Note: the PDK is modified. The flow below ran on IHP SG13G2 with a modified .lib file, in which the cells' delays, pin capacitances and power were randomly rescaled. The results are therefore not those of the original IHP SG13G2. The other PDK files (.lef, .gds, wire RC) are unchanged.

File: src/rtl/pwm_duty_meas_pkg.sv
`default_nettype none
// ============================================================================
// Module      : pwm_duty_meas_pkg
// Description : Shared constants for the PWM duty-cycle measurement block:
//               FSM state encoding, duty-code width and default sizing.
// Revision    : 1.0 - initial release
// ============================================================================
package pwm_duty_meas_pkg;

   // Width of the duty code (matches the PWM generator compare value)
   localparam int DUTY_W         = 10;

   // Default counter width and log2 of clocks per duty slot
   localparam int DEF_CNT_W      = 16;
   localparam int DEF_SLOT_SHIFT = 4;

   // Measurement FSM state encoding
   localparam int ST_W = 2;
   typedef logic [ST_W-1:0] state_t;

   localparam state_t C_ST_IDLE = 2'd0;
   localparam state_t C_ST_HIGH = 2'd1;
   localparam state_t C_ST_LOW  = 2'd2;

endpackage : pwm_duty_meas_pkg
`default_nettype wire

File: src/rtl/pwm_in_sync.sv
`default_nettype none
// ============================================================================
// Module      : pwm_in_sync
// Description : Two-flop synchronizer for the asynchronous PWM input plus a
//               delay flop for single-cycle rise/fall edge detection.
// Revision    : 1.0 - initial release
// ============================================================================
module pwm_in_sync
   import pwm_duty_meas_pkg::*;
(
   input  logic clk,
   input  logic rst,
   input  logic pwm_in,
   output logic level,
   output logic rise,
   output logic fall
);

   logic r_s1;
   logic r_s2;
   logic r_s3;

   // Metastability chain (s1, s2) followed by the edge-detect delay stage (s3)
   always_ff @(posedge clk or posedge rst) begin
      if (rst) begin
         r_s1 <= 1'b0;
         r_s2 <= 1'b0;
         r_s3 <= 1'b0;
      end else begin
         r_s1 <= pwm_in;
         r_s2 <= r_s1;
         r_s3 <= r_s2;
      end
   end

   assign level = r_s2;
   assign rise  = r_s2 & ~r_s3;
   assign fall  = ~r_s2 & r_s3;

endmodule : pwm_in_sync
`default_nettype wire

File: src/rtl/pwm_duty_meas.sv
`default_nettype none
// ============================================================================
// Module      : pwm_duty_meas
// Description : Measures high time, period and duty code (in PWM slots) of an
//               asynchronous PWM waveform, one result per rising-edge frame.
//               Flags a stuck input when no edge is seen for a full counter
//               range.
// Revision    : 1.0 - initial release
// ============================================================================
module pwm_duty_meas
   import pwm_duty_meas_pkg::*;
#(
   parameter int CNT_W      = DEF_CNT_W,
   parameter int SLOT_SHIFT = DEF_SLOT_SHIFT
) (
   input  logic              clk,
   input  logic              rst,
   input  logic              pwm_in,
   output logic              meas_valid,
   output logic [CNT_W-1:0]  high_cycles,
   output logic [CNT_W-1:0]  period_cycles,
   output logic [DUTY_W-1:0] duty_code,
   output logic              stuck,
   output logic              stuck_level
);

   // Zero-extended view of the high count wide enough to slice the duty
   // field and test the bits above it for any counter/shift combination.
   localparam int              EXT_W     = CNT_W + SLOT_SHIFT + DUTY_W + 1;
   localparam logic [CNT_W-1:0] C_CNT_MAX = '1;
   localparam logic [CNT_W-1:0] C_CNT_ONE = CNT_W'(1);

   // Synchronized input and edge strobes
   logic w_level;
   logic w_rise;
   logic w_fall;

   // FSM
   state_t r_state;
   state_t w_state_next;

   // Datapath
   logic [CNT_W-1:0]  r_pcnt;
   logic [CNT_W-1:0]  r_hlatch;
   logic [CNT_W-1:0]  w_pcnt_inc;
   logic              w_at_max;
   logic              w_no_edge;

   // FSM control decodes
   logic w_load_one;
   logic w_inc;
   logic w_latch_high;
   logic w_publish;
   logic w_timeout;

   // Duty code derivation
   logic [EXT_W-1:0]  w_hl_ext;
   logic              w_duty_over;
   logic [DUTY_W-1:0] w_duty_slots;
   logic [DUTY_W-1:0] w_duty_next;

   // Registered outputs
   logic              r_meas_valid;
   logic [CNT_W-1:0]  r_high_cycles;
   logic [CNT_W-1:0]  r_period_cycles;
   logic [DUTY_W-1:0] r_duty_code;
   logic              r_stuck;
   logic              r_stuck_level;

   pwm_in_sync u_sync (
      .clk    (clk),
      .rst    (rst),
      .pwm_in (pwm_in),
      .level  (w_level),
      .rise   (w_rise),
      .fall   (w_fall)
   );

   assign w_at_max  = (r_pcnt == C_CNT_MAX);
   assign w_no_edge = ~w_rise & ~w_fall;

   // Saturating increment: an edge landing on an all-ones count is still a
   // normal edge, and the counter must not wrap while doing so.
   assign w_pcnt_inc = w_at_max ? C_CNT_MAX : (r_pcnt + C_CNT_ONE);

   // Duty code is the slot index of the latched high time, saturated when
   // the high time exceeds the largest representable slot.
   assign w_hl_ext     = EXT_W'(r_hlatch);
   assign w_duty_over  = |(w_hl_ext >> (SLOT_SHIFT + DUTY_W));
   assign w_duty_slots = w_hl_ext[SLOT_SHIFT +: DUTY_W];
   assign w_duty_next  = w_duty_over ? {DUTY_W{1'b1}} : w_duty_slots;

   // FSM state register
   always_ff @(posedge clk or posedge rst) begin
      if (rst) begin
         r_state <= C_ST_IDLE;
      end else begin
         r_state <= w_state_next;
      end
   end

   // FSM next-state: timeout wins over increment, edges win over timeout
   always_comb begin
      w_state_next = r_state;
      case (r_state)
         C_ST_IDLE: begin
            if (w_rise) begin
               w_state_next = C_ST_HIGH;
            end
         end
         C_ST_HIGH: begin
            if (w_timeout) begin
               w_state_next = C_ST_IDLE;
            end else if (w_fall) begin
               w_state_next = C_ST_LOW;
            end
         end
         C_ST_LOW: begin
            if (w_timeout) begin
               w_state_next = C_ST_IDLE;
            end else if (w_rise) begin
               w_state_next = C_ST_HIGH;
            end
         end
         default: begin
            w_state_next = C_ST_IDLE;
         end
      endcase
   end

   // FSM output decode: per-state datapath controls
   always_comb begin
      w_load_one   = 1'b0;
      w_inc        = 1'b0;
      w_latch_high = 1'b0;
      w_publish    = 1'b0;
      w_timeout    = 1'b0;
      case (r_state)
         C_ST_IDLE: begin
            w_load_one = w_rise;
         end
         C_ST_HIGH: begin
            if (w_at_max && w_no_edge) begin
               w_timeout = 1'b1;
            end else begin
               w_inc        = 1'b1;
               w_latch_high = w_fall;
            end
         end
         C_ST_LOW: begin
            if (w_at_max && w_no_edge) begin
               w_timeout = 1'b1;
            end else if (w_rise) begin
               w_publish  = 1'b1;
               w_load_one = 1'b1;
            end else begin
               w_inc = 1'b1;
            end
         end
         default: begin
            w_load_one = 1'b0;
         end
      endcase
   end

   // Period counter and high-time latch
   always_ff @(posedge clk or posedge rst) begin
      if (rst) begin
         r_pcnt   <= '0;
         r_hlatch <= '0;
      end else begin
         if (w_load_one) begin
            r_pcnt <= C_CNT_ONE;
         end else if (w_inc) begin
            r_pcnt <= w_pcnt_inc;
         end
         if (w_latch_high) begin
            r_hlatch <= r_pcnt;
         end
      end
   end

   // Measurement results and stuck status; results hold across a timeout
   always_ff @(posedge clk or posedge rst) begin
      if (rst) begin
         r_meas_valid    <= 1'b0;
         r_high_cycles   <= '0;
         r_period_cycles <= '0;
         r_duty_code     <= '0;
         r_stuck         <= 1'b0;
         r_stuck_level   <= 1'b0;
      end else begin
         r_meas_valid <= w_publish;
         if (w_publish) begin
            r_high_cycles   <= r_hlatch;
            r_period_cycles <= r_pcnt;
            r_duty_code     <= w_duty_next;
            r_stuck         <= 1'b0;
         end else if (w_timeout) begin
            r_stuck       <= 1'b1;
            r_stuck_level <= w_level;
            r_duty_code   <= {DUTY_W{w_level}};
         end
      end
   end

   assign meas_valid    = r_meas_valid;
   assign high_cycles   = r_high_cycles;
   assign period_cycles = r_period_cycles;
   assign duty_code     = r_duty_code;
   assign stuck         = r_stuck;
   assign stuck_level   = r_stuck_level;

endmodule : pwm_duty_meas
`default_nettype wire

File: config.mk
export PLATFORM = ihp-sg13g2
export DESIGN_NAME = pwm_duty_meas
export DESIGN_NICKNAME = d
export VERILOG_FILES = /design/src/rtl/pwm_duty_meas_pkg.sv /design/src/rtl/pwm_in_sync.sv /design/src/rtl/pwm_duty_meas.sv
export SDC_FILE = /design/constraint.sdc
export NUM_CORES = 1
export LEC_CHECK = 0
export ABC_AREA = 0
export BUFFER_PORTS_ARGS = -buffer_cell sg13g2_buf_4
export CORE_ASPECT_RATIO = 0.9
export CORE_MARGIN = 20
export CORE_UTILIZATION = 56
export DETAILED_ROUTE_END_ITERATION = 8
export LIB_FILES = /design/modified/sg13g2_stdcell_typ_1p20V_25C.lib
export PLACE_DENSITY = 0.81
export SYNTH_ARGS = -nofsm -noshare
export SYNTH_HDL_FRONTEND = slang
export SYNTH_SLANG_ARGS = --single-unit
File: constraint.sdc
create_clock -name clk -period 2.9 [get_ports clk]
set_clock_uncertainty 0.05 [all_clocks]
set_input_delay 0.58 -clock clk [delete_from_list [all_inputs] [get_ports clk]]
set_output_delay 0.58 -clock clk [all_outputs]
set_load 0.01 [all_outputs]
File: ihp-sg13g2_excerpts/config.mk
# From ihp-sg13g2/config.mk (excerpt)
# A value set with ?= is a default, which the design's own settings replace.
export DONT_USE_CELLS += \
sg13g2_lgcp_1 \
sg13g2_sighold \
sg13g2_slgcp_1 \
sg13g2_dfrbp_2
export IO_PLACER_V ?= Metal2
export IO_PLACER_H ?= Metal3
export CORE_MARGIN ?= 17.5
export PLACE_DENSITY ?= 0.65
export MIN_ROUTING_LAYER    ?= Metal2
export MAX_ROUTING_LAYER    ?= Metal5
File: ihp-sg13g2_excerpts/tech.lef
# From ihp-sg13g2/lef/sg13g2_tech.lef (excerpt)
LAYER Metal2
  TYPE ROUTING ;
  DIRECTION VERTICAL ;
  PITCH 0.48 ;
  WIDTH 0.20 ;
END Metal2
LAYER Metal3
  TYPE ROUTING ;
  DIRECTION HORIZONTAL ;
  PITCH 0.42 ;
  WIDTH 0.20 ;
END Metal3
LAYER Metal4
  TYPE ROUTING ;
  DIRECTION VERTICAL ;
  PITCH 0.48 ;
  WIDTH 0.20 ;
END Metal4
LAYER Metal5
  TYPE ROUTING ;
  DIRECTION HORIZONTAL ;
  PITCH 0.42 ;
  WIDTH 0.20 ;
END Metal5
# From ihp-sg13g2/lef/sg13g2_stdcell.lef (excerpt)
SITE CoreSite
  CLASS CORE ;
  SIZE 0.48 BY 3.78 ;
END CoreSite
File: ihp-sg13g2_excerpts/setRC.tcl
# From ihp-sg13g2/setRC.tcl (excerpt)
# Resistance in kohm and capacitance in pF, per um of wire. Final timing uses extracted values instead.
set_layer_rc -layer Metal2 -resistance 2.53519E-03 -capacitance 1.69121E-04
set_layer_rc -layer Metal3 -resistance 1.54329E-03 -capacitance 1.82832E-04
set_layer_rc -layer Metal4 -resistance 6.31424E-04 -capacitance 1.66454E-04
set_layer_rc -layer Metal5 -resistance 6.84051E-04 -capacitance 8.57431E-05
set_wire_rc -signal -resistance 2.07259E-03 -capacitance 1.73072E-04
set_wire_rc -clock -resistance 2.48603E-03 -capacitance 1.44812E-04
File: ihp-sg13g2_excerpts/modified/cells.lib
/* modified .lib (not the original values) */
/* Excerpt of the modified library that the flow read. Cells: for some kinds of gate, the type with
   the most total area after synthesis. It also covers part of the worst setup path after synthesis.
   Some of that path's arcs have their delay table, with only the index points near the path's slews
   and loads. Of an arc's conditions, only those that set its delay on the path are kept. Further
   tables are examples, with their first few index points only. Other cells, attributes and tables
   are omitted. */
/* /design/modified/sg13g2_stdcell_typ_1p20V_25C.lib (modified) */
library (sg13g2_stdcell_typ_1p20V_25C) {
  delay_model : table_lookup;
  capacitive_load_unit (1,pf);
  leakage_power_unit : "1pW";
  time_unit : "1ns";
  voltage_unit : "1V";
  nom_voltage : 1.2;
  power_lut_template (POWER_7x7ds1) {
    variable_1 : input_transition_time;
    variable_2 : total_output_net_capacitance;
  }
  lu_table_template (TIMING_DELAY_7x7ds1) {
    variable_1 : input_net_transition;
    variable_2 : total_output_net_capacitance;
  }
  power_lut_template (passive_POWER_7x1ds1) {
    variable_1 : input_transition_time;
  }
  cell (sg13g2_a21o_1) {
    area : 12.7008;
    pin (X) {
      direction : "output";
      function : "((A1*A2)+B1)";
      timing () {
        related_pin : "A1";
        timing_sense : positive_unate;
        timing_type : combinational;
        when : "!B1";
        cell_fall (TIMING_DELAY_7x7ds1) {
          index_1 ("0.0966, 0.174, 0.3294");
          index_2 ("0.001, 0.0234, 0.039");
          values ( \
            "0.103627, 0.158296, 0.188798", \
            "0.120703, 0.176869, 0.207603", \
            "0.145566, 0.204842, 0.23597" \
          );
        }
      }
    }
    pin (A1) {
      direction : "input";
      capacitance : 0.00222842;
      rise_capacitance : 0.00222218;
      fall_capacitance : 0.00223466;
    }
    pin (A2) {
      direction : "input";
      capacitance : 0.00230202;
      rise_capacitance : 0.00233814;
      fall_capacitance : 0.00226589;
    }
    pin (B1) {
      direction : "input";
      capacitance : 0.00215794;
      rise_capacitance : 0.00221069;
      fall_capacitance : 0.00210519;
    }
  }
  cell (sg13g2_a21oi_1) {
    area : 9.072;
    cell_leakage_power : 136.228;
    pin (Y) {
      direction : "output";
      function : "!((A1*A2)+B1)";
      timing () {
        related_pin : "A1";
        timing_sense : negative_unate;
        timing_type : combinational;
        cell_rise (TIMING_DELAY_7x7ds1) {
          index_1 ("0.0186, 0.0966");
          index_2 ("0.001, 0.0234, 0.039");
          values ( \
            "0.0398737, 0.151898, 0.228426", \
            "0.0617506, 0.179488, 0.256376" \
          );
        }
      }
    }
    pin (A1) {
      direction : "input";
      capacitance : 0.00247141;
      rise_capacitance : 0.00244845;
      fall_capacitance : 0.00249437;
    }
    pin (A2) {
      direction : "input";
      capacitance : 0.00250058;
      rise_capacitance : 0.00253857;
      fall_capacitance : 0.00246259;
    }
    pin (B1) {
      direction : "input";
      capacitance : 0.0023602;
      rise_capacitance : 0.00241802;
      fall_capacitance : 0.00230239;
    }
  }
  cell (sg13g2_and2_1) {
    area : 9.072;
    cell_leakage_power : 155.499;
    pin (X) {
      direction : "output";
      function : "(A*B)";
      timing () {
        related_pin : "A";
        timing_sense : positive_unate;
        timing_type : combinational;
        cell_rise (TIMING_DELAY_7x7ds1) {
          index_1 ("0.0186, 0.0966");
          index_2 ("0.001, 0.0234, 0.039");
          values ( \
            "0.0450823, 0.0918558, 0.121574", \
            "0.0669713, 0.114407, 0.144073" \
          );
        }
      }
    }
    pin (A) {
      direction : "input";
      capacitance : 0.00264426;
      rise_capacitance : 0.00264614;
      fall_capacitance : 0.00264237;
    }
    pin (B) {
      direction : "input";
      capacitance : 0.00263756;
      rise_capacitance : 0.00269308;
      fall_capacitance : 0.00258205;
    }
  }
  cell (sg13g2_buf_1) {
    area : 7.2576;
    cell_leakage_power : 104.801;
    pin (X) {
      direction : "output";
      function : "A";
      timing () {
        related_pin : "A";
        timing_sense : positive_unate;
        timing_type : combinational;
        cell_rise (TIMING_DELAY_7x7ds1) {
          index_1 ("0.0186, 0.0966");
          index_2 ("0.001, 0.0234");
          values ( \
            "0.0342936, 0.0795673", \
            "0.0572523, 0.102967" \
          );
        }
      }
    }
    pin (A) {
      direction : "input";
      capacitance : 0.00233129;
      rise_capacitance : 0.00236151;
      fall_capacitance : 0.00230107;
    }
  }
  cell (sg13g2_dfrbpq_1) {
    area : 48.9888;
    cell_leakage_power : 541.147;
    pin (Q) {
      direction : "output";
      function : "IQ";
      timing () {
        related_pin : "CLK";
        timing_sense : non_unate;
        timing_type : rising_edge;
        cell_rise (TIMING_DELAY_7x7ds1) {
          index_1 ("0.0186, 0.0966");
          index_2 ("0.001, 0.0234");
          values ( \
            "0.173506, 0.245927", \
            "0.21521, 0.288269" \
          );
        }
      }
    }
    pin (CLK) {
      direction : "input";
      capacitance : 0.00310204;
      rise_capacitance : 0.00332567;
      fall_capacitance : 0.00284114;
      internal_power () {
        rise_power (passive_POWER_7x1ds1) {
          index_1 ("0.0186, 0.0966, 0.174");
          values ( \
            "0.0198842, 0.0191889, 0.0192364" \
          );
        }
      }
    }
    pin (D) {
      direction : "input";
      capacitance : 0.00158997;
      rise_capacitance : 0.00157867;
      fall_capacitance : 0.00160129;
    }
    pin (RESET_B) {
      direction : "input";
      capacitance : 0.00569706;
      rise_capacitance : 0.00570818;
      fall_capacitance : 0.00568779;
    }
    ff (IQ,IQN) {
      clear : "RESET_B'";
      clocked_on : "CLK";
      next_state : "D";
    }
  }
  cell (sg13g2_inv_1) {
    area : 5.4432;
    cell_leakage_power : 48.5125;
    pin (Y) {
      direction : "output";
      function : "!(A)";
      timing () {
        related_pin : "A";
        timing_sense : negative_unate;
        timing_type : combinational;
        cell_rise (TIMING_DELAY_7x7ds1) {
          index_1 ("0.0186, 0.0966");
          index_2 ("0.001, 0.0234");
          values ( \
            "0.0203591, 0.0840479", \
            "0.0394351, 0.126105" \
          );
        }
      }
    }
    pin (A) {
      direction : "input";
      capacitance : 0.00235131;
      rise_capacitance : 0.00239374;
      fall_capacitance : 0.00230888;
    }
  }
  cell (sg13g2_mux2_1) {
    area : 18.144;
    cell_leakage_power : 270.973;
    pin (X) {
      direction : "output";
      function : "(!S*A0)+(S*A1)";
      timing () {
        related_pin : "A0";
        timing_sense : positive_unate;
        timing_type : combinational;
        cell_rise (TIMING_DELAY_7x7ds1) {
          index_1 ("0.0186, 0.0966, 0.174");
          index_2 ("0.001, 0.0234, 0.039");
          values ( \
            "0.0552114, 0.104564, 0.135585", \
            "0.0800298, 0.129615, 0.160704", \
            "0.0969185, 0.147128, 0.178316" \
          );
        }
      }
      internal_power () {
        related_pin : "S";
        rise_power (POWER_7x7ds1) {
          index_1 ("0.0186, 0.0966");
          index_2 ("0.001, 0.0234");
          values ( \
            "0.0132521, 0.0138078", \
            "0.0131187, 0.0136462" \
          );
        }
      }
    }
    pin (A0) {
      direction : "input";
      capacitance : 0.00291958;
      rise_capacitance : 0.00296416;
      fall_capacitance : 0.00287498;
    }
    pin (A1) {
      direction : "input";
      capacitance : 0.00302884;
      rise_capacitance : 0.00307325;
      fall_capacitance : 0.00298444;
    }
    pin (S) {
      direction : "input";
      capacitance : 0.00530283;
      rise_capacitance : 0.00535142;
      fall_capacitance : 0.00525423;
    }
  }
  cell (sg13g2_nand2_1) {
    area : 7.2576;
    cell_leakage_power : 118.619;
    pin (Y) {
      direction : "output";
      function : "!(A*B)";
      timing () {
        related_pin : "A";
        timing_sense : negative_unate;
        timing_type : combinational;
        cell_fall (TIMING_DELAY_7x7ds1) {
          index_1 ("0.174, 0.3294");
          index_2 ("0.001, 0.0234, 0.039");
          values ( \
            "0.0513027, 0.156934, 0.210748", \
            "0.0650005, 0.200581, 0.263712" \
          );
        }
      }
    }
    pin (A) {
      direction : "input";
      capacitance : 0.00308795;
      rise_capacitance : 0.00313257;
      fall_capacitance : 0.00304332;
    }
    pin (B) {
      direction : "input";
      capacitance : 0.00318659;
      rise_capacitance : 0.00331275;
      fall_capacitance : 0.00306041;
    }
  }
  cell (sg13g2_nand4_1) {
    area : 10.8864;
    pin (Y) {
      direction : "output";
      function : "!(A*B*C*D)";
      timing () {
        related_pin : "C";
        timing_sense : negative_unate;
        timing_type : combinational;
        cell_fall (TIMING_DELAY_7x7ds1) {
          index_1 ("0.0186, 0.0966, 0.174, 0.3294");
          index_2 ("0.001, 0.0234");
          values ( \
            "0.061768, 0.200549", \
            "0.0817752, 0.22394", \
            "0.0957551, 0.244273", \
            "0.116405, 0.280793" \
          );
        }
      }
    }
    pin (A) {
      direction : "input";
      capacitance : 0.003072;
      rise_capacitance : 0.00310564;
      fall_capacitance : 0.00303835;
    }
    pin (B) {
      direction : "input";
      capacitance : 0.00322106;
      rise_capacitance : 0.00332447;
      fall_capacitance : 0.00311765;
    }
    pin (C) {
      direction : "input";
      capacitance : 0.0032411;
      rise_capacitance : 0.00335811;
      fall_capacitance : 0.0031241;
    }
    pin (D) {
      direction : "input";
      capacitance : 0.00320929;
      rise_capacitance : 0.00333976;
      fall_capacitance : 0.00307884;
    }
  }
  cell (sg13g2_nor2_1) {
    area : 7.2576;
    cell_leakage_power : 123.556;
    pin (Y) {
      direction : "output";
      function : "!(A+B)";
    }
    pin (A) {
      direction : "input";
      capacitance : 0.00261498;
      rise_capacitance : 0.00259047;
      fall_capacitance : 0.00263949;
    }
    pin (B) {
      direction : "input";
      capacitance : 0.00251039;
      rise_capacitance : 0.00257378;
      fall_capacitance : 0.00244699;
    }
  }
  cell (sg13g2_nor4_2) {
    area : 21.7728;
    pin (Y) {
      direction : "output";
      function : "!(A+B+C+D)";
      timing () {
        related_pin : "A";
        timing_sense : negative_unate;
        timing_type : combinational;
        cell_rise (TIMING_DELAY_7x7ds1) {
          index_1 ("0.0966, 0.174, 0.3294");
          index_2 ("0.001, 0.0468");
          values ( \
            "0.114794, 0.346181", \
            "0.128784, 0.362589", \
            "0.147787, 0.391418" \
          );
        }
      }
    }
    pin (A) {
      direction : "input";
      capacitance : 0.00495264;
      rise_capacitance : 0.00489542;
      fall_capacitance : 0.00500984;
    }
    pin (B) {
      direction : "input";
      capacitance : 0.00491676;
      rise_capacitance : 0.00490184;
      fall_capacitance : 0.00493167;
    }
    pin (C) {
      direction : "input";
      capacitance : 0.00487797;
      rise_capacitance : 0.00490213;
      fall_capacitance : 0.00485381;
    }
    pin (D) {
      direction : "input";
      capacitance : 0.00475921;
      rise_capacitance : 0.00491806;
      fall_capacitance : 0.00460036;
    }
  }
  cell (sg13g2_o21ai_1) {
    area : 9.072;
    cell_leakage_power : 86.1152;
    pin (Y) {
      direction : "output";
      function : "!((A1+A2)*B1)";
      timing () {
        related_pin : "A1";
        timing_sense : negative_unate;
        timing_type : combinational;
        cell_rise (TIMING_DELAY_7x7ds1) {
          index_1 ("0.0186, 0.0966, 0.174");
          index_2 ("0.001, 0.0234, 0.039");
          values ( \
            "0.0648363, 0.216918, 0.321054", \
            "0.0924879, 0.248351, 0.352762", \
            "0.110467, 0.275252, 0.380045" \
          );
        }
      }
      internal_power () {
        related_pin : "B1";
        rise_power (POWER_7x7ds1) {
          index_1 ("0.0186, 0.0966");
          index_2 ("0.001, 0.0234");
          values ( \
            "0.00208863, 0.002722", \
            "0.00189948, 0.00243091" \
          );
        }
      }
    }
    pin (A1) {
      direction : "input";
      capacitance : 0.00374242;
      rise_capacitance : 0.00384524;
      fall_capacitance : 0.0036396;
    }
    pin (A2) {
      direction : "input";
      capacitance : 0.00370807;
      rise_capacitance : 0.00391557;
      fall_capacitance : 0.00350056;
    }
    pin (B1) {
      direction : "input";
      capacitance : 0.00356269;
      rise_capacitance : 0.00366258;
      fall_capacitance : 0.0034628;
    }
  }
  cell (sg13g2_or2_2) {
    area : 10.8864;
    cell_leakage_power : 216.874;
    pin (X) {
      direction : "output";
      function : "(A+B)";
      timing () {
        related_pin : "A";
        timing_sense : positive_unate;
        timing_type : combinational;
        cell_rise (TIMING_DELAY_7x7ds1) {
          index_1 ("0.0186, 0.0966");
          index_2 ("0.001, 0.0468, 0.078");
          values ( \
            "0.0712378, 0.14786, 0.19457", \
            "0.115691, 0.193135, 0.239827" \
          );
        }
      }
    }
    pin (A) {
      direction : "input";
      capacitance : 0.00267714;
      rise_capacitance : 0.00266436;
      fall_capacitance : 0.00268992;
    }
    pin (B) {
      direction : "input";
      capacitance : 0.00248916;
      rise_capacitance : 0.00254627;
      fall_capacitance : 0.00243203;
    }
  }
  cell (sg13g2_xor2_1) {
    area : 14.5152;
    cell_leakage_power : 218.084;
    pin (X) {
      direction : "output";
      function : "(A^B)";
      timing () {
        related_pin : "A";
        timing_sense : non_unate;
        timing_type : combinational;
        cell_rise (TIMING_DELAY_7x7ds1) {
          index_1 ("0.0186, 0.0966, 0.174");
          index_2 ("0.001, 0.0234");
          values ( \
            "0.0563772, 0.18304", \
            "0.083846, 0.214816", \
            "0.100656, 0.241565" \
          );
        }
      }
    }
    pin (A) {
      direction : "input";
      capacitance : 0.00459622;
      rise_capacitance : 0.00465092;
      fall_capacitance : 0.0045415;
    }
    pin (B) {
      direction : "input";
      capacitance : 0.00410849;
      rise_capacitance : 0.00417342;
      fall_capacitance : 0.00404356;
    }
  }
}
The following results are with the modified .lib, not the original.
* After elaboration in Yosys (flattened, before gate mapping)
Cells that the tools add are included.
** Word-level totals
- Flip-flop bits (word level) :: 82
** Operators by class
- Eq/ne operators :: 4
- Muxes and demuxes :: 25
- Add/sub/neg operators :: 1
- Reduce and logical (&&, ||, !) cells :: 7
- Bitwise gates (word level) :: 8
** Operators with widths (number)
- 2-to-1 mux 16 bit :: 3
- 2-to-1 mux 10 bit :: 3
- adder 16 x 1 -> 16 bit, second input constant :: 1
- == test 16 bit, second input constant :: 1
- 2-to-1 mux 1 bit :: 12
- 2-to-1 mux 2 bit :: 4
- case mux 2 bit (3 select lines) :: 1
- NOT 1 bit :: 5
- case mux 1 bit (2 select lines) :: 2
- nonzero test 2 bit :: 2
- OR reduction 2 bit :: 2
- AND 1 bit :: 3
- != test 3 bit, second input constant :: 1
- == test 2 x 1 -> 1 bit, second input constant :: 1
- == test 2 bit, second input constant :: 1
- logical NOT 2 bit :: 1
- AND reduction 2 bit :: 1
- logical AND 1 bit :: 1

* Longest topological paths before layout
- Word-level depth :: 9
- Mapped depth :: 6
- Depth with buffers taken out :: 5

* Cells and area by module
Synthesis repeated with hierarchy kept, for this count alone.
** Second synthesis, totals
- Cells, all modules :: 299
- Area, all modules :: 6286.8 µm²
** By module, submodules not included
- pwm_duty_meas :: cells an instance 293, seq. area each 3870.1 µm², instances 1, area each 6116.3 µm²
- pwm_in_sync :: cells an instance 6, seq. area each 147.0 µm², instances 1, area each 170.6 µm²

* Worst setup path before layout
OpenSTA, ideal clock, no wires.
- Path kind :: register -> register
- Start :: register r_pcnt[7]
- End :: register r_pcnt[5]
- Stages on the path, launching flop included :: 6
- Data required time :: 2.714 ns
- Library setup time :: 0.136 ns
- Data arrival time :: 0.911 ns
- Path buffers :: 0
- Clock period less this slack :: 1.097 ns
- Setup slack :: 1.803 ns
- Cells stage by stage :: dfrbpq_1 > nand4_1 > nor4_2 > nand2_1 > a21o_1 > a21oi_1
** Between the ends
- Cells in the longest elaborated chain, start to end :: 5
- Elaborated cells on any way between the ends :: 11
- Classes of those cells :: eq/ne (1); mux (8); reduce/logical (2)
** Ends and longest elaborated chain
- start, declared :: line pwm_duty_meas.sv:43 : logic [CNT_W-1:0] r_pcnt;
- start signal, assigned :: line pwm_duty_meas.sv:175 : r_pcnt <= w_pcnt_inc;
- == test 16 bit (*) :: line pwm_duty_meas.sv:79 : assign w_at_max = (r_pcnt == C_CNT_MAX);
- logical AND 1 bit :: line pwm_duty_meas.sv:143, pwm_duty_meas.sv:151
- 2-to-1 mux 1 bit, on equally long branches :: line pwm_duty_meas.sv:151, pwm_duty_meas.sv:143
- case mux 1 bit (2 select lines) :: line pwm_duty_meas.sv:138 : case (r_state)
- 2-to-1 mux 16 bit / nonzero test 2 bit (equally long branches)
Mark *: on every way between the ends. The rest lies on a longest branch, timed or not. The select of a mux whose other input is x is not followed.
A chain may end at the register's enable or synchronous reset.

* Worst setup path in the final report
- Start :: register u_sync.r_s2 (netlist: u_sync.level)
- End :: register r_duty_code[6] (netlist: duty_code[6])
** Between the ends
- Cells in the longest elaborated chain, start to end :: 8
- Elaborated cells on any way between the ends :: 15
- Classes of those cells :: mux (7); bitwise (6); reduce/logical (2)
** Ends and longest elaborated chain
- start, declared :: line pwm_in_sync.sv:20 : logic r_s2;
- start signal, assigned :: line pwm_in_sync.sv:31 : r_s2 <= r_s1;
- NOT 1 bit :: line pwm_in_sync.sv:38 : assign fall = ~r_s2 & r_s3;
- AND 1 bit :: line pwm_in_sync.sv:38
- NOT 1 bit :: line pwm_duty_meas.sv:80 : assign w_no_edge = ~w_rise & ~w_fall;
- AND 1 bit :: line pwm_duty_meas.sv:80
- logical AND 1 bit :: line pwm_duty_meas.sv:143, pwm_duty_meas.sv:151
- 2-to-1 mux 1 bit, on equally long branches :: line pwm_duty_meas.sv:151, pwm_duty_meas.sv:143
- 2-to-1 mux 1 bit, on equally long branches
- 2-to-1 mux 10 bit / nonzero test 2 bit (equally long branches)
- end signal, assigned :: line pwm_duty_meas.sv:197 : r_duty_code <= w_duty_next;
- end signal, assigned :: line pwm_duty_meas.sv:202 : r_duty_code <= {DUTY_W{w_level}};
- end, declared :: line pwm_duty_meas.sv:66 : logic [DUTY_W-1:0] r_duty_code;
Several ways; a longest one is shown, not always the timed one. The select of a mux whose other input is x is not followed.

* Use of the excerpt's cells after synthesis
** Cells by type
- dfrbpq_1 :: number 82, area of all instances 4017.1 µm²
- mux2_1 :: number 34, area of all instances 616.9 µm²
- o21ai_1 :: number 31, area of all instances 281.2 µm²
- nand2_1 :: number 36, area of all instances 261.3 µm²
- a21oi_1 :: number 25, area of all instances 226.8 µm²
- inv_1 :: number 24, area of all instances 130.6 µm²
- buf_1 :: number 10, area of all instances 72.6 µm²
- nor2_1 :: number 9, area of all instances 65.3 µm²
- nand4_1 :: number 5, area of all instances 54.4 µm²
- xor2_1 :: number 2, area of all instances 29.0 µm²
- nor4_2 :: number 1, area of all instances 21.8 µm²
- and2_1 :: number 2, area of all instances 18.1 µm²
- a21o_1 :: number 1, area of all instances 12.7 µm²
- or2_2 :: number 1, area of all instances 10.9 µm²
- types not in the excerpt (14) :: number 43, area of all instances 453.5 µm²
- total :: number 306, area of all instances 6272.3 µm²

* Cell delays on the worst setup path before layout
OpenSTA, ideal clock, no wires.
** Launch
- Path kind :: register -> register
- Launch clock arrival :: 0.0000 ns
** Arc by arc
- dfrbpq_1 :: timing arc CLK to Q, transitions rise to rise, slew at the input 0.0000 ns, fanout 7, output load 0.0201 pF, arc delay 0.2252 ns
- nand4_1 :: timing arc C to Y, transitions rise to fall, slew at the input 0.1004 ns, fanout 3, output load 0.0102 pF, arc delay 0.1412 ns
- nor4_2 :: timing arc A to Y, transitions fall to rise, slew at the input 0.1206 ns, fanout 9, output load 0.0258 pF, arc delay 0.2447 ns
- nand2_1 :: timing arc A to Y, transitions rise to fall, slew at the input 0.2362 ns, fanout 7, output load 0.0178 pF, arc delay 0.1449 ns
- a21o_1 :: timing arc A1 to X, transitions fall to fall, slew at the input 0.1144 ns, fanout 1, output load 0.0025 pF, arc delay 0.1112 ns
- a21oi_1 :: timing arc A1 to Y, transitions fall to rise, slew at the input 0.0225 ns, fanout 1, output load 0.0016 pF, arc delay 0.0439 ns
** At the end point
- Data arrival time :: 0.9110 ns
- Data required time :: 2.7144 ns
- Setup slack :: 1.8034 ns

The following results are with the modified .lib, not the original.
==> results.md <==
- Setup ws final: 1490 ps
- Fmax: 707 MHz
- Setup violators final: 0
- Number of antenna-violating nets in the routed design: 0
- Crit path cell chain: nor2b_1 -> nand2_1 -> inv_1 -> a21oi_1 -> buf_1 -> mux2_1
- Unrepaired setup endpoints after global routing: false
- Vias/cell: 6.34
- Final min period: 1410 ps
- Max Cap Violations: 0
- Crit start category: flip-flop
- Clock Latency Late Sink: 220 ps
- Longest Clk Path Bufs: 2
- Max-fanout violation count: 1
- Total track usage: 7.30%
- Crit end category: flip-flop
- Core Area: 10,500 um^2
- Critical path arrival: 1460 ps
- Drt wl/cell: 27.3 um
- Post-cts resize count: 0
- Synth warnings: 1
- Area of the multi-input gates: 2040 um^2
- Metal4 Track Usage GR: 0.0657%
- Busiest grt layer: Metal2
- Post-CTS setup buffer count: 0
- FILL cells: 442
- Violated checks: fanout limit
- Combinational share of power: 11.1%
- Top cells by area, synth: dfrbpq_1, mux2_1, o21ai_1, nand2_1, a21oi_1
- Count of cell types in the netlist: 28
- Clock power frac: 21.9%
- Cts bufs inserted: 17
- First-pass GRT wire length: 17,600 um
- Flop2flop setup slack: 1490 ps
- Wire length on Metal4: 238 um
- Flops & latches, synth: 82
- Cell count after synthesis: 306
- Metal3 Use GR: 11.7%
- Max VDD drop: 0.0115 V
- Ratio of cells with drive above 1 in the final layout: 20.2%
- Remaining design rule violation count: 0
- Routed vias: 2,541
- Net Sw Frac: 12.0%
- H-tree depth: 4
- Sequential area share after synthesis: 64.0%
- WP data required: 2940 ps
- Metal2 Use GR: 18.3%
- Slew Limit Fails: 0
- Reg area: 4020 um^2
- Vias in the first global route: 2,709
- # rows: 25
- Max_slew headroom: 89.0%
- HPWL after detailed placement: 8350 um
- Crit path max-delay cell type: dfrbpq_1
- DRT iter0 DRCs: 198
- Die area: 21,300 um^2
- Final Cycle Share: 48.8%
- Setup CP Type: reg2reg
- Top-count cell post-synth: dfrbpq_1
- Pwr/cell area: 647 nW/um^2
- Pre-CTS setup slack: 1450 ps
- Area leader, netlist: dfrbpq_1
- Clock Pin Slew Worst Setup and Hold Paths: 20 ps
- Largest family of logic cells by synthesized area: simple AND/OR/NAND/NOR gates
- Die X: 152 um
- Simple-gate share of the synthesized area: 12.3%
- XOR/XNOR Fraction of Synth Area: 0.694%
- Post-Route Utilization: 72.2%
- Syn Nets: 309
- Die H: 140 um
- CTS hold repair buffers: 0
- Worst Path Max Fanout: 7
- Final net count: 392
- WL Metal3: 4810 um
- Clock sinks: 82
- Internal power: 0.00432 W
- P_leak: 288 nW
- Top_reg_cell synth: dfrbpq_1
- N_diodes: 0
- Synth top area share: 64.0%
- Sequential Power Share: 67.0%
- TritonCTS clock tree: built
- Least-Margin Pin Slew: 275 ps
- Routed wire length: 10,900 um
- CTS Root Cell: buf_4
- Synthesized area: 6270 um^2
- Final Hold Viols: 0
- Starting density of the core: 59.6%
- Initial antenna violation count: 0
- Status: complete, but fails checks
- Slowest Stage Delay on Critical Path: 230 ps
- Wire length on Metal2: 5880 um
- Layout area overhead: 21.1%
- Psw: 0.000591 W
- Number of buffers inserted by port buffering: 47
- Pre-antenna DRT Iters: 4
- Multiplexer area fraction after synthesis: 9.84%
- Top cells by count, synth: dfrbpq_1, nand2_1, mux2_1
- Hold crit path type: reg2reg
- IO Count: 48
- Avg Synthesized Cell Area: 20.5 um^2
- Tap Cells: 0
- GRT overflow: 0
- Power Total: 0.00491 W
- Compound-gate portion of the synthesized area: 9.75%
- Setup TNS: 0 ps
- Largest net degree at the start of global routing: 17
- Placer Congestion: 0.520
==> cell type report <==
cell class | count | share of cell area, %
clock buffer | 31 | 6.83
inverter | 24 | 1.72
multi-input combinational | 189 | 26.9
sequential | 82 | 52.9
timing repair buffer | 75 | 11.7
==> registers in the layout, indices dropped and copies added (netlist names), 2 cells and up <==
name,count
high_cycles,16
period_cycles,16
r_hlatch,16
r_pcnt,16
duty_code,10
r_state,2
==> metal layers <==
metal / part of all wire [%] / vias to the layer above
Metal1: - / 1314
Metal2: 54 / 1175
Metal3: 44 / 50
Metal4: 2.2 / 2
Metal5: 0.037 / -
==> path summary, 6_finish.rpt <==
check | start | endpoint | cells past startpoint
min in group asynchronous | rst | stuck | 2
hold / removal | u_sync.r_s1 | u_sync.level | 0
max in group asynchronous | rst | r_hlatch[9] | 5
hold reg to reg | u_sync.r_s1 | u_sync.level | 0
setup reg to reg | u_sync.level | duty_code[6] | 6
setup / recovery | u_sync.level | duty_code[6] | 6
==> stage by stage <==
stage          std cells  hold WS [ps]  area [um^2]
2_1_floorplan        306           155         6270
3_3_place_gp         370           165         7080
3_5_place_dp         370           165         7080
4_1_cts              401           171         7600
5_1_grt              401           169         7600
6_report             401           168         7600
==> cell families (layout without fill, tap and decap cells) <==
group,after synthesis,count (layout)
xor gates and xnor gates,3,3
muxes,34,34
buffers and inverters,35,130
DFF,82,82
AOI/OAI and AO/OA,64,64
and+or+nand+nor,88,88
==> cells in the final DEF (no fill, tap or decap) <==
cell type / instances
buf_1: 28
nand2b_1: 4
mux2_1: 34
buf_2: 14
a22oi_1: 3
a21o_1: 1
nor3_1: 7
or2_2: 1
buf_4: 48
inv_1: 24
buf_8: 16
xor2_1: 2
nor4_1: 2
nand2_1: 36
nand3_1: 9
nand4_1: 5
or2_1: 1
nor2b_1: 5
xnor2_1: 1
and2_1: 2
nor4_2: 1
and4_1: 1
a21oi_1: 25
nor3_2: 1
nor2_1: 9
a221oi_1: 4
nand3b_1: 3
dfrbpq_1: 82
and3_1: 1
o21ai_1: 31
==> critical path, delay by kind of cell (launching register included) <==
kind,cells,cell delay (ps)
flip-flops,1,230
AO/OA/AOI/OAI,1,150
multiplexers,1,120
AND/OR/NAND/NOR,2,380
buffers and inverters,2,360
==> power by group through the flow <==
stage / clock network [W] / registers [W] / logic (W)
2_1_floorplan: 0 / 0.00332 / 0.000269
3_3_place_gp: 0 / 0.00331 / 0.000538
3_5_place_dp: 0 / 0.00331 / 0.000548
4_1_cts: 0.00108 / 0.00330 / 0.000551
6_report: 0.00107 / 0.00329 / 0.000545
5_1_grt: 0.00113 / 0.00331 / 0.000588
No activity file was read; power rests on OpenSTA's default activity.
